==> config.mk <==
export PLATFORM = asap7
export DESIGN_NAME = pll_phase_ctrl
export DESIGN_NICKNAME = d
export VERILOG_FILES = /design/src/rtl/pll_ctrl_pkg.sv /design/src/rtl/sync2_bit.sv /design/src/rtl/pll_phase_ctrl.sv
export SDC_FILE = /design/constraint.sdc
export NUM_CORES = 1
export LEC_CHECK = 0
export BUFFER_PORTS_ARGS = -buffer_cell BUFx4_ASAP7_75t_R
export CAP_MARGIN = 20
export CORE_MARGIN = 1.2
export CORE_UTILIZATION = 34
export CORNER = BC
export CTS_BUF_LIST = BUFx4_ASAP7_75t_R BUFx8_ASAP7_75t_R
export DETAILED_ROUTE_END_ITERATION = 10
export HOLD_SLACK_MARGIN = 6.0
export PLACE_DENSITY = 0.62
export SYNTH_ARGS = -nofsm -noshare
export SYNTH_HDL_FRONTEND = slang
export SYNTH_HIERARCHICAL = 1
export SYNTH_MINIMUM_KEEP_SIZE = 0
export SYNTH_SLANG_ARGS = --single-unit
==> constraint.sdc <==
# times in ps, capacitances in fF
create_clock -name clkin -period 360 [get_ports clkin]
set_input_delay 54 -clock clkin [delete_from_list [all_inputs] [get_ports clkin]]
set_output_delay 54 -clock clkin [all_outputs]
set_load 1 [all_outputs]
==> src/rtl/pll_ctrl_pkg.sv <==
// Shared types and constants for the ECP5 PLL bring-up / phase-step controller.
package pll_ctrl_pkg;

  typedef enum logic [2:0] {
    RST_PLL,
    WAIT_LOCK,
    READY,
    SETUP,
    PULSE,
    GAP
  } state_e;

  localparam logic [1:0] SEL_CLKOS  = 2'b00;
  localparam logic [1:0] SEL_CLKOS2 = 2'b01;
  localparam logic [1:0] SEL_CLKOS3 = 2'b10;
  localparam logic [1:0] SEL_CLKOP  = 2'b11;

  localparam int unsigned LANE_W = 8;

  function automatic logic [7:0] sat_inc8(input logic [7:0] v);
    return (v == 8'hFF) ? v : v + 8'd1;
  endfunction

endpackage

==> src/rtl/sync2_bit.sv <==
// Two-flop synchronizer for a single asynchronous level.
module sync2_bit (
  input  logic clk_i,
  input  logic rst_i,
  input  logic d_i,
  output logic q_o
);

  logic meta_q;
  logic sync_q;

  always_ff @(posedge clk_i) begin
    if (rst_i) begin
      meta_q <= 1'b0;
      sync_q <= 1'b0;
    end else begin
      meta_q <= d_i;
      sync_q <= meta_q;
    end
  end

  assign q_o = sync_q;

endmodule

==> src/rtl/pll_phase_ctrl.sv <==
// EHXPLLL reset/lock bring-up and dynamic phase-step sequencer.
// Define PLL_PHASE_TRACK_EN to track per-output phase position on phase_pos.
module pll_phase_ctrl
  import pll_ctrl_pkg::*;
#(
  parameter int unsigned RST_PULSE_CYCLES    = 16,
  parameter int unsigned LOCK_STABLE_CYCLES  = 1024,
  parameter int unsigned LOCK_TIMEOUT_CYCLES = 65536,
  parameter int unsigned SETUP_CYCLES        = 2,
  parameter int unsigned PULSE_CYCLES        = 4,
  parameter int unsigned GAP_CYCLES          = 4,
  parameter int unsigned STEPS_W             = 8
) (
  input  logic               clkin,
  input  logic               reset,
  input  logic               pll_locked,
  output logic               pll_rst,
  output logic               sys_reset,
  output logic [1:0]         phasesel,
  output logic               phasedir,
  output logic               phasestep,
  input  logic               req_valid,
  output logic               req_ready,
  input  logic [1:0]         req_sel,
  input  logic               req_dir,
  input  logic [STEPS_W-1:0] req_steps,
  output logic               step_done,
  output logic [7:0]         lock_loss_cnt,
  output logic [31:0]        phase_pos
);

  localparam int unsigned MAX_A   = (RST_PULSE_CYCLES > LOCK_TIMEOUT_CYCLES) ?
                                    RST_PULSE_CYCLES : LOCK_TIMEOUT_CYCLES;
  localparam int unsigned MAX_B   = (SETUP_CYCLES > PULSE_CYCLES) ? SETUP_CYCLES : PULSE_CYCLES;
  localparam int unsigned MAX_C   = (MAX_B > GAP_CYCLES) ? MAX_B : GAP_CYCLES;
  localparam int unsigned CNT_MAX = (MAX_A > MAX_C) ? MAX_A : MAX_C;
  localparam int unsigned CNT_W   = $clog2(CNT_MAX) + 1;
  localparam int unsigned STAB_W  = $clog2(LOCK_STABLE_CYCLES) + 1;

  localparam logic [CNT_W-1:0]  RST_LAST   = CNT_W'(RST_PULSE_CYCLES - 1);
  localparam logic [CNT_W-1:0]  TMO_LAST   = CNT_W'(LOCK_TIMEOUT_CYCLES - 1);
  localparam logic [CNT_W-1:0]  SETUP_LAST = CNT_W'(SETUP_CYCLES - 1);
  localparam logic [CNT_W-1:0]  PULSE_LAST = CNT_W'(PULSE_CYCLES - 1);
  localparam logic [CNT_W-1:0]  GAP_LAST   = CNT_W'(GAP_CYCLES - 1);
  localparam logic [STAB_W-1:0] STAB_LAST  = STAB_W'(LOCK_STABLE_CYCLES - 1);

  logic locked;

  sync2_bit u_lock_sync (
    .clk_i (clkin),
    .rst_i (reset),
    .d_i   (pll_locked),
    .q_o   (locked)
  );

  state_e             state_q, state_d;
  logic [CNT_W-1:0]   cnt_q, cnt_d;
  logic [STAB_W-1:0]  stab_q, stab_d;
  logic [STEPS_W-1:0] steps_q, steps_d;
  logic [1:0]         sel_q, sel_d;
  logic               dir_q, dir_d;
  logic               step_q, step_d;
  logic               pll_rst_q, pll_rst_d;
  logic               sys_rst_q, sys_rst_d;
  logic               ready_q, ready_d;
  logic               done_q, done_d;
  logic [7:0]         loss_q, loss_d;
  logic               unlk_q;
  logic               active, lost, enter_rst, enter_pulse;

  assign active = (state_q == READY) || (state_q == SETUP) ||
                  (state_q == PULSE) || (state_q == GAP);
  // Two consecutive unlocked cycles; a single-cycle drop never trips this.
  assign lost   = active && !locked && unlk_q;

  always_comb begin
    state_d     = state_q;
    cnt_d       = cnt_q;
    stab_d      = stab_q;
    steps_d     = steps_q;
    sel_d       = sel_q;
    dir_d       = dir_q;
    step_d      = step_q;
    pll_rst_d   = pll_rst_q;
    sys_rst_d   = sys_rst_q;
    ready_d     = ready_q;
    done_d      = 1'b0;
    loss_d      = loss_q;
    enter_rst   = 1'b0;
    enter_pulse = 1'b0;

    case (state_q)
      RST_PLL: begin
        if (cnt_q == RST_LAST) begin
          state_d   = WAIT_LOCK;
          pll_rst_d = 1'b0;
          cnt_d     = '0;
          stab_d    = '0;
        end else begin
          cnt_d = cnt_q + 1'b1;
        end
      end
      WAIT_LOCK: begin
        stab_d = locked ? stab_q + 1'b1 : '0;
        if (locked && stab_q == STAB_LAST) begin
          state_d   = READY;
          sys_rst_d = 1'b0;
          ready_d   = 1'b1;
          cnt_d     = '0;
        end else if (cnt_q == TMO_LAST) begin
          enter_rst = 1'b1;
        end else begin
          cnt_d = cnt_q + 1'b1;
        end
      end
      READY: begin
        if (req_valid && ready_q) begin
          sel_d   = req_sel;
          dir_d   = req_dir;
          steps_d = req_steps;
          if (req_steps == '0) begin
            done_d = 1'b1;
          end else begin
            state_d = SETUP;
            ready_d = 1'b0;
            cnt_d   = '0;
          end
        end
      end
      SETUP: begin
        if (cnt_q == SETUP_LAST) begin
          state_d     = PULSE;
          step_d      = 1'b1;
          cnt_d       = '0;
          enter_pulse = 1'b1;
        end else begin
          cnt_d = cnt_q + 1'b1;
        end
      end
      PULSE: begin
        if (cnt_q == PULSE_LAST) begin
          state_d = GAP;
          step_d  = 1'b0;
          cnt_d   = '0;
        end else begin
          cnt_d = cnt_q + 1'b1;
        end
      end
      GAP: begin
        if (cnt_q == GAP_LAST) begin
          cnt_d   = '0;
          steps_d = steps_q - 1'b1;
          if (steps_d == '0) begin
            state_d = READY;
            ready_d = 1'b1;
            done_d  = 1'b1;
          end else begin
            state_d     = PULSE;
            step_d      = 1'b1;
            enter_pulse = 1'b1;
          end
        end else begin
          cnt_d = cnt_q + 1'b1;
        end
      end
      default: enter_rst = 1'b1;
    endcase

    // Lock loss overrides whatever the stepping sequence decided this cycle.
    if (lost) begin
      enter_rst   = 1'b1;
      enter_pulse = 1'b0;
      done_d      = 1'b0;
      loss_d      = sat_inc8(loss_q);
    end

    if (enter_rst) begin
      state_d   = RST_PLL;
      pll_rst_d = 1'b1;
      sys_rst_d = 1'b1;
      ready_d   = 1'b0;
      step_d    = 1'b0;
      cnt_d     = '0;
    end
  end

  always_ff @(posedge clkin) begin
    if (reset) begin
      state_q   <= RST_PLL;
      cnt_q     <= '0;
      stab_q    <= '0;
      steps_q   <= '0;
      sel_q     <= '0;
      dir_q     <= 1'b0;
      step_q    <= 1'b0;
      pll_rst_q <= 1'b1;
      sys_rst_q <= 1'b1;
      ready_q   <= 1'b0;
      done_q    <= 1'b0;
      loss_q    <= '0;
      unlk_q    <= 1'b0;
    end else begin
      state_q   <= state_d;
      cnt_q     <= cnt_d;
      stab_q    <= stab_d;
      steps_q   <= steps_d;
      sel_q     <= sel_d;
      dir_q     <= dir_d;
      step_q    <= step_d;
      pll_rst_q <= pll_rst_d;
      sys_rst_q <= sys_rst_d;
      ready_q   <= ready_d;
      done_q    <= done_d;
      loss_q    <= loss_d;
      unlk_q    <= !locked;
    end
  end

`ifdef PLL_PHASE_TRACK_EN
  logic [3:0][LANE_W-1:0] pos_q, pos_d;

  always_comb begin
    pos_d = pos_q;
    if (enter_pulse) begin
      pos_d[sel_q] = pos_q[sel_q] + (dir_q ? LANE_W'(1) : '1);
    end
    if (enter_rst) begin
      pos_d = '0;
    end
  end

  always_ff @(posedge clkin) begin
    if (reset) begin
      pos_q <= '0;
    end else begin
      pos_q <= pos_d;
    end
  end

  assign phase_pos = pos_q;
`else
  logic unused_enter_pulse;
  assign unused_enter_pulse = enter_pulse;
  assign phase_pos          = '0;
`endif

  assign pll_rst       = pll_rst_q;
  assign sys_reset     = sys_rst_q;
  assign phasesel      = sel_q;
  assign phasedir      = dir_q;
  assign phasestep     = step_q;
  assign req_ready     = ready_q;
  assign step_done     = done_q;
  assign lock_loss_cnt = loss_q;

endmodule

==> impl_metrics.json, run 1 <==
{
  "status": "finished clean",
  "worstMarginPinSlew_ps": 109,
  "critPathKind": "reg2reg",
  "routed_wl_mm": 1.01,
  "post-cts-setup-buffer-count": 0,
  "place_congestion": 0.567,
  "diodes": 0,
  "max_freq_mhz": 3210,
  "cts_tree": "done",
  "holdBufCountCts": 0,
  "yosysUniqueCellTypes": 35,
  "synth_area_per_cell_um2": 0.121,
  "power_leakage_nw": 36.4,
  "seqCellArea_um2": 16.9,
  "fp.dieArea_um2": 221,
  "drt_first_iter_violations": 94,
  "timing.final.ws_setup_ps": 48.9,
  "setup_viol": 0,
  "vias_per_cell": 6.86,
  "io_buffers": 30,
  "nNetsFinal": 474,
  "core_region_area_um2": 151,
  "rows": 45,
  "total_power_mw": 0.456,
  "io_pins": 63,
  "startpoint_type": "flip-flop",
  "clockRootBuffer": "BUFx4",
  "ant_nets": 0,
  "rsz0062_at_grt": "false",
  "use_m4": 0.0232,
  "slew_headroom": 0.659,
  "first_pass_iters": 3,
  "max-cap-violations": 0,
  "fin_util": 0.382,
  "grt_pass1_vias": 3524,
  "ys_ff_latch": 58,
  "synth_top_area_share": 0.320,
  "holdWs_ps": 23.7,
  "hold_viol_final": 0,
  "grtUsagem2": 0.130,
  "pwr_density_cell_nw_per_um2": 7910,
  "instances_no_fill": 554,
  "synth_common_cells": "DFFHQNx1, BUFx2, INVx1, AND3x1, NAND2x1",
  "critPathRequiredTime_ps": 406,
  "maxSlewViolCount": 0,
  "htree_levels": 3,
  "start_util": 0.350,
  "fill_cells": 753,
  "final_area_um2": 57.6,
  "netlist_area_um2": 52.8,
  "pre_cts_ws_ps": 49.1,
  "dp.cells": 538,
  "grt_pass1_wl_mm": 1.65,
  "ys_warn_count": 33,
  "layout_min_cycle_time_ps": 311,
  "synth.largest_area_cell": "DFFHQNx1",
  "wl_per_cell_um": 1.82,
  "cp.arrival_ps": 357,
  "async_reset_ff_frac": 0,
  "post-route-period-util": 0.864,
  "cp_max_fo": 19,
  "m3_usage": 0.103,
  "drive_above_1_share": 0.282,
  "grt_overflow": 0,
  "die_h_um": 14.9,
  "yosys_most_used_dff": "DFFHQNx1",
  "clk_latency_ps": 48,
  "cts_made_buffers": 9,
  "synth.most_common_cell": "DFFHQNx1",
  "hold_class": "in2reg",
  "grt_max_degree": 20,
  "die_w_um": 14.9,
  "placed_cell_area_um2": 56.0,
  "crit_path_end_kind": "flip-flop",
  "drc": 0,
  "r2r_setup_slack_ps": 49,
  "post_cts_resize_count": 0,
  "cts.path.max_buffers": 2,
  "grt_usage": 0.0564,
  "vdd_drop_max_v": 0.00220,
  "dpl.hpwl_um": 754,
  "area_growth_pct": 9.03,
  "syn_inst": 438,
  "multi_input_area_um2": 29.9,
  "grt_most_used_layer": "M2",
  "clkSlewWorstSetupHoldPaths_ps": 17,
  "vias": 3800,
  "ys_top_cells_by_area": "DFFHQNx1, BUFx2, AND3x1",
  "finClkSkew_ps": 3.61,
  "fin_setup_tns_ps": 0,
  "yosysSeqAreaShare": 0.320,
  "cts.sinks": 58
}
-- state kept, by name (all words and copies together), names as in the netlist --
register	cells
cnt_q	17
lock_loss_cnt	8
u_lock_sync/meta_q	1
unlk_q	1
phasesel	2
phasestep	1
sys_reset	1
req_ready	1
steps_q	8
u_lock_sync/q_o	1
pll_rst	1
phasedir	1
state_q	3
stab_q	11
step_done	1
-- critical path: stages, from the launching register on --
cell and delay (ps):
DFFHQNx1 53, OR5x1 55, OR5x1 55, OR5x1 39, OA21x2 35, OA211x2 45
AO21x2 22
-- worst paths after layout --
| path | end | start | depth (start not counted) |
|---|---|---|---|
| hold / removal | u_lock_sync/meta_q | pll_locked | 2 |
| setup / recovery | cnt_q[9] | cnt_q[3] | 6 |
| setup reg to reg | cnt_q[9] | cnt_q[3] | 6 |
| hold reg to reg | u_lock_sync/q_o | u_lock_sync/meta_q | 1 |
-- power by group --
| part | total (mW) | internal [mW] | switching (mW) |
|---|---|---|---|
| Clock | 0.184 | 0.0734 | 0.110 |
| Sequential | 0.245 | 0.243 | 0.00193 |
| Combinational | 0.0266 | 0.0111 | 0.0155 |
| Total | 0.456 | 0.328 | 0.128 |
-- cell families after synthesis --
logic type                Yosys count  synth area share
and+or+nand+nor                   174             0.317
xor gates and xnor gates            6            0.0182
other                               1          0.000828
DFF                                58             0.320
AOI/OAI and AO/OA                 105             0.232
buffers and inverters              94             0.112
-- layer usage --
metal  wire, µm  vias to the layer above
M4           75                       48
M7            0                        -
M2          425                     2042
M3          471                      180
M5           36                        0
M6            0                        0
M1            -                     1530
-- final cells by class --
type,instances,area share
multi-input cells,285,0.520
flip-flops and latches,58,0.294
repair buffers,34,0.0593
well taps,90,0.0456
inverters,39,0.0299
tie cells,32,0.0243
clock buffers,9,0.0160
clock inverters,7,0.0114
-- layout by cell type, fill, tap and decap left out, types with 17 or more instances in the layout --
master	instances
DFFHQNx1	58
BUFx4	39
INVx1	38
TIELOx1	32
AND3x1	30
NAND2x1	28
AO21x1	22
OA211x2	20
OR4x1	18
AND2x2	18
OR3x1	17
No activity file was read; power rests on OpenSTA's default activity.
==> run 2, diff against run 1 <==
--- a/config.mk
+++ b/config.mk
@@ -11,6 +11,7 @@
 export CORE_UTILIZATION = 34
 export CORNER = BC
 export CTS_BUF_LIST = BUFx4_ASAP7_75t_R BUFx8_ASAP7_75t_R
+export CTS_CLUSTER_SIZE = 20
 export DETAILED_ROUTE_END_ITERATION = 10
 export HOLD_SLACK_MARGIN = 6.0
 export PLACE_DENSITY = 0.62
==> constraint.sdc (replaced) <==
# times in ps, capacitances in fF
create_clock -name clkin -period 360 [get_ports clkin]
set_input_delay 18 -clock clkin [delete_from_list [all_inputs] [get_ports clkin]]
set_output_delay 18 -clock clkin [all_outputs]
set_load 1 [all_outputs]
==> impl_metrics.json, run 2 (same netlist as run 1, synthesis figures left out) <==
{
  "die_w_um": 14.9,
  "hold_class": "in2reg",
  "drive_above_1_share": 0.309,
  "r2r_setup_slack_ps": 50,
  "clockRootBuffer": "BUFx4",
  "routed_wl_mm": 1.01,
  "status": "finished clean",
  "grt_max_degree": 20,
  "io_pins": 63,
  "die_h_um": 14.9,
  "total_power_mw": 0.459,
  "switching_share": 0.279,
  "grt_usage": 0.0556,
  "critPathKind": "reg2reg",
  "dpl.hpwl_um": 748,
  "max_freq_mhz": 3230,
  "start_util": 0.350,
  "cpPeakStageDelay_ps": 55,
  "first_pass_iters": 3,
  "vdd_drop_max_v": 0.00178,
  "post_cts_resize_count": 0,
  "setup_viol": 0,
  "area_growth_pct": 11.5,
  "wl_per_cell_um": 1.77,
  "pwr_density_cell_nw_per_um2": 7800,
  "startpoint_type": "flip-flop",
  "cts_tree": "done",
  "hold_viol_final": 0,
  "intPower_mw": 0.331,
  "critPathRequiredTime_ps": 401,
  "fin_setup_tns_ps": 0,
  "slew_headroom": 0.652,
  "place_congestion": 0.566,
  "htree_levels": 3,
  "post-route-period-util": 0.861,
  "io_buffers": 30,
  "maxSlewViolCount": 0,
  "cp_common_cell": "OR5x1",
  "layout_min_cycle_time_ps": 310,
  "cts.sinks": 58,
  "diodes": 0,
  "combPwrFrac": 0.067,
  "rows": 45,
  "cts.path.max_buffers": 2,
  "top_register": "cnt_q",
  "crit_buf_inv": 1,
  "finClkSkew_ps": 3.06,
  "worstMarginPinSlew_ps": 111,
  "largest_register_ffs": 17,
  "holdWs_ps": 7.50,
  "drc": 0,
  "cp_top_family": "simple AND/OR/NAND/NOR gates",
  "cts_made_buffers": 9,
  "clk_latency_ps": 47,
  "vias": 3907,
  "final_common_cell": "DFFHQNx1",
  "rsz0062_at_grt": "false",
  "max-cap-violations": 0,
  "drt_first_iter_violations": 66,
  "grt_overflow": 0,
  "slowest_stage": "OR5x1",
  "p_seq_frac": 0.534,
  "ant_nets": 0,
  "crit_path_end_kind": "flip-flop",
  "grt_pass1_wl_mm": 1.65,
  "placed_cell_area_um2": 55.9,
  "fill_cells": 729,
  "largest_registers": "cnt_q: 17 flops, stab_q: 11 flops",
  "fp.dieArea_um2": 221,
  "grt_pass1_vias": 3620,
  "final_cell_mix": "DFFHQNx1, BUFx4, INVx1, TIELOx1, AND3x1",
  "clkSlewWorstSetupHoldPaths_ps": 18,
  "p_sw_mw": 0.128,
  "power_leakage_nw": 37.2,
  "nNetsFinal": 492,
  "vias_per_cell": 6.83,
  "clock_power_share": 0.399,
  "cp_cell_sequence": "OR5x1 > OR5x1 > OR5x1 > BUFx3 > OAI21x1 > AND2x2 > OA21x2",
  "final_area_um2": 58.9,
  "cp.arrival_ps": 351,
  "cp_max_fo": 10,
  "core_region_area_um2": 151
}
run 2: layer usage:
| layer | GRT usage | vias to the layer above | routed length, µm |
|---|---|---|---|
| M2 | 0.126 | 2111 | 426 |
| M1 | - | 1566 | - |
| M4 | 0.0191 | 43 | 71 |
| M5 | 0.0201 | 0 | 36 |
| M7 | 0 | - | 0 |
| M3 | 0.106 | 187 | 474 |
| M6 | 0 | 0 | 0 |
run 2: final timing paths:
path,cells after the start,startpoint,end
worst max-delay path,7,cnt_q[3],cnt_q[0]
worst min-delay path,4,req_steps[0],steps_q[0]
worst max register to register,7,cnt_q[3],cnt_q[0]
worst min register to register,1,u_lock_sync/meta_q,u_lock_sync/q_o
run 2: timing repair:
action                    CTS  global route
setup buffers               0             0
hold buffers               16             3
hold endpoints to repair   18             3
run 2: tightest hold or removal path, cell delays in order:
cell and delay [ps]:
BUFx2 10, BUFx4 19, AOI21x1 8, AOI221x1 11
run 2: through the flow:
stage / util / std cells / setup WS [ps]
2_1_floorplan: - / 469 / 71.6
3_3_place_gp: 0.371 / 537 / 53.2
3_5_place_dp: 0.371 / 537 / 48.0
4_1_cts: 0.389 / 569 / 52.0
5_1_grt: 0.390 / 572 / 42.4
6_report: 0.390 / 572 / 50.1
run 2: power groups by stage:
stage,registers [mW],logic [mW],clock network (mW)
after floorplan,0.254,0.0262,0
after CTS,0.245,0.0297,0.186
final,0.245,0.0306,0.183
after detailed placement,0.254,0.0258,0
after global routing,0.245,0.0324,0.193
after global placement,0.254,0.0258,0
run 2: final cells by class:
class | instances | area [µm²] | area share
tie | 32 | 1.40 | 0.0238
timing repair buffer | 52 | 4.71 | 0.0800
sequential | 58 | 16.9 | 0.287
multi-input combinational | 285 | 29.9 | 0.508
clock inverter | 7 | 0.656 | 0.0111
tap | 90 | 2.62 | 0.0446
clock buffer | 9 | 0.919 | 0.0156
inverter | 39 | 1.72 | 0.0292
==> run 3, diff against run 2 <==
--- a/config.mk
+++ b/config.mk
@@ -14,7 +14,7 @@
 export CTS_CLUSTER_SIZE = 20
 export DETAILED_ROUTE_END_ITERATION = 10
 export HOLD_SLACK_MARGIN = 6.0
-export PLACE_DENSITY = 0.62
+export PLACE_DENSITY = 0.53
 export SYNTH_ARGS = -nofsm -noshare
 export SYNTH_HDL_FRONTEND = slang
 export SYNTH_HIERARCHICAL = 1
==> constraint.sdc (replaced) <==
# times in ps, capacitances in fF
create_clock -name clkin -period 315 [get_ports clkin]
set_input_delay 15.75 -clock clkin [delete_from_list [all_inputs] [get_ports clkin]]
set_output_delay 15.75 -clock clkin [all_outputs]
set_load 1 [all_outputs]
==> impl_metrics.json, run 3 (same netlist as run 1, synthesis figures left out) <==
{
  "fill_cells": 763,
  "hold_class": "in2reg",
  "fin_setup_tns_ps": 0,
  "top_register": "cnt_q",
  "setup_viol": 0,
  "die_h_um": 14.9,
  "cts_made_buffers": 9,
  "cts.path.max_buffers": 2,
  "pwr_density_cell_nw_per_um2": 8440,
  "drt_first_iter_violations": 116,
  "vias": 3849,
  "dpl.hpwl_um": 785,
  "hold_viol_final": 0,
  "instances_no_fill": 582,
  "total_power_mw": 0.503,
  "timing.final.ws_setup_ps": 28.7,
  "crit_path_end_kind": "flip-flop",
  "cp_max_fo": 11,
  "grt_pass1_vias": 3666,
  "m4_length_um": 61,
  "cts_tree": "done",
  "maxSlewViolCount": 0,
  "cp_cell_sequence": "OR5x1 > OR5x1 > OR5x1 > OA21x2 > OA211x2 > AO21x2",
  "routed_wl_mm": 1.06,
  "final_cell_mix": "DFFHQNx1, BUFx4, INVx1, TIELOx1, AND3x1",
  "post-route-period-util": 0.909,
  "area_growth_pct": 12.8,
  "diodes": 0,
  "cp_common_cell": "OR5x1",
  "grt_overflow": 0,
  "nNetsFinal": 503,
  "post_cts_resize_count": 0,
  "critPathRequiredTime_ps": 358,
  "rows": 45,
  "clkSlewWorstSetupHoldPaths_ps": 15,
  "cp.arrival_ps": 329,
  "wl_m2_um": 475,
  "max_freq_mhz": 3490,
  "vias_per_cell": 6.61,
  "multi_input_area_um2": 29.9,
  "startpoint": "cnt_q[2]",
  "htree_levels": 3,
  "hp-start": "req_steps[2]",
  "fp.dieArea_um2": 221,
  "start_util": 0.350,
  "largest_register_ffs": 17,
  "holdBufCountCts": 22,
  "startpoint_type": "flip-flop",
  "drive_above_1_share": 0.323,
  "core_region_area_um2": 151,
  "clockRootBuffer": "BUFx4",
  "status": "finished clean",
  "holdWs_ps": 14.7,
  "place_congestion": 0.550,
  "post-cts-setup-buffer-count": 0,
  "grt_max_degree": 18,
  "cts.sinks": 58,
  "die_w_um": 14.9,
  "clk_latency_ps": 46,
  "drc": 0,
  "cpPeakStageDelay_ps": 60,
  "rsz0062_at_grt": "false",
  "largest_registers": "cnt_q: 17 flops, stab_q: 11 flops",
  "wl_per_cell_um": 1.81,
  "cp_top_family": "simple AND/OR/NAND/NOR gates",
  "ant_nets": 0,
  "final_common_cell": "DFFHQNx1",
  "pre_cts_ws_ps": 31.8,
  "grt_usage": 0.0593,
  "max-cap-violations": 0,
  "wl_m3_um": 477,
  "grt_pass1_wl_mm": 1.74,
  "crit_buf_inv": 0,
  "slew_headroom": 0.659,
  "io_pins": 63,
  "power_leakage_nw": 38.1,
  "io_buffers": 30,
  "vdd_drop_max_v": 0.00212,
  "finClkSkew_ps": 2.85,
  "critPathKind": "reg2reg",
  "dp.cells": 545,
  "slowest_stage": "OR5x1",
  "timing.rr.start": "cnt_q[2]",
  "seqCellArea_um2": 16.9,
  "worstMarginPinSlew_ps": 109,
  "first_pass_iters": 4,
  "layout_min_cycle_time_ps": 286
}
==> run 3: worst reg2reg max path: stages, from the launching register on <==
cell      delay (ps)
DFFHQNx1          49
OR5x1             39
OR5x1             36
OR5x1             60
OA21x2            36
OA211x2           41
AO21x2            23
==> run 3: routing by layer <==
| layer | share of wire | global-route usage |
|---|---|---|
| M3 | 0.45 | 0.106 |
| M4 | 0.058 | 0.0183 |
| M5 | 0.040 | 0.0251 |
| M2 | 0.45 | 0.141 |
| M6 | 0 | 0 |
| M7 | 0 | 0 |
==> run 3: final timing paths <==
kind	end	slack, ps	depth (start not counted)
setup reg to reg	cnt_q[9]	29	6
setup / recovery	cnt_q[9]	29	6
hold reg to reg	u_lock_sync/q_o	34	1
hold / removal	steps_q[2]	15	5
==> run 3: power by group <==
group	internal, mW	switching, mW	leakage (nW)
sequential	0.279	0.00210	9.46
combinational	0.0174	0.0192	27.7
clock	0.0761	0.109	0.946
total	0.372	0.130	38.1
==> run 3: area by class of cell <==
class                      count  share of cell area
clock buffer                   9              0.0154
clock inverter                 6             0.00686
inverter                      39              0.0289
multi-input combinational    285               0.503
sequential                    58               0.284
tap                           90              0.0441
tie                           32              0.0235
timing repair buffer          63              0.0945
==> run 3: through the flow <==
step	area, µm²	utilization
2_1_floorplan	54.2	-
3_3_place_gp	56.6	0.375
3_5_place_dp	56.6	0.375
4_1_cts	59.5	0.395
5_1_grt	59.5	0.395
6_report	59.5	0.395
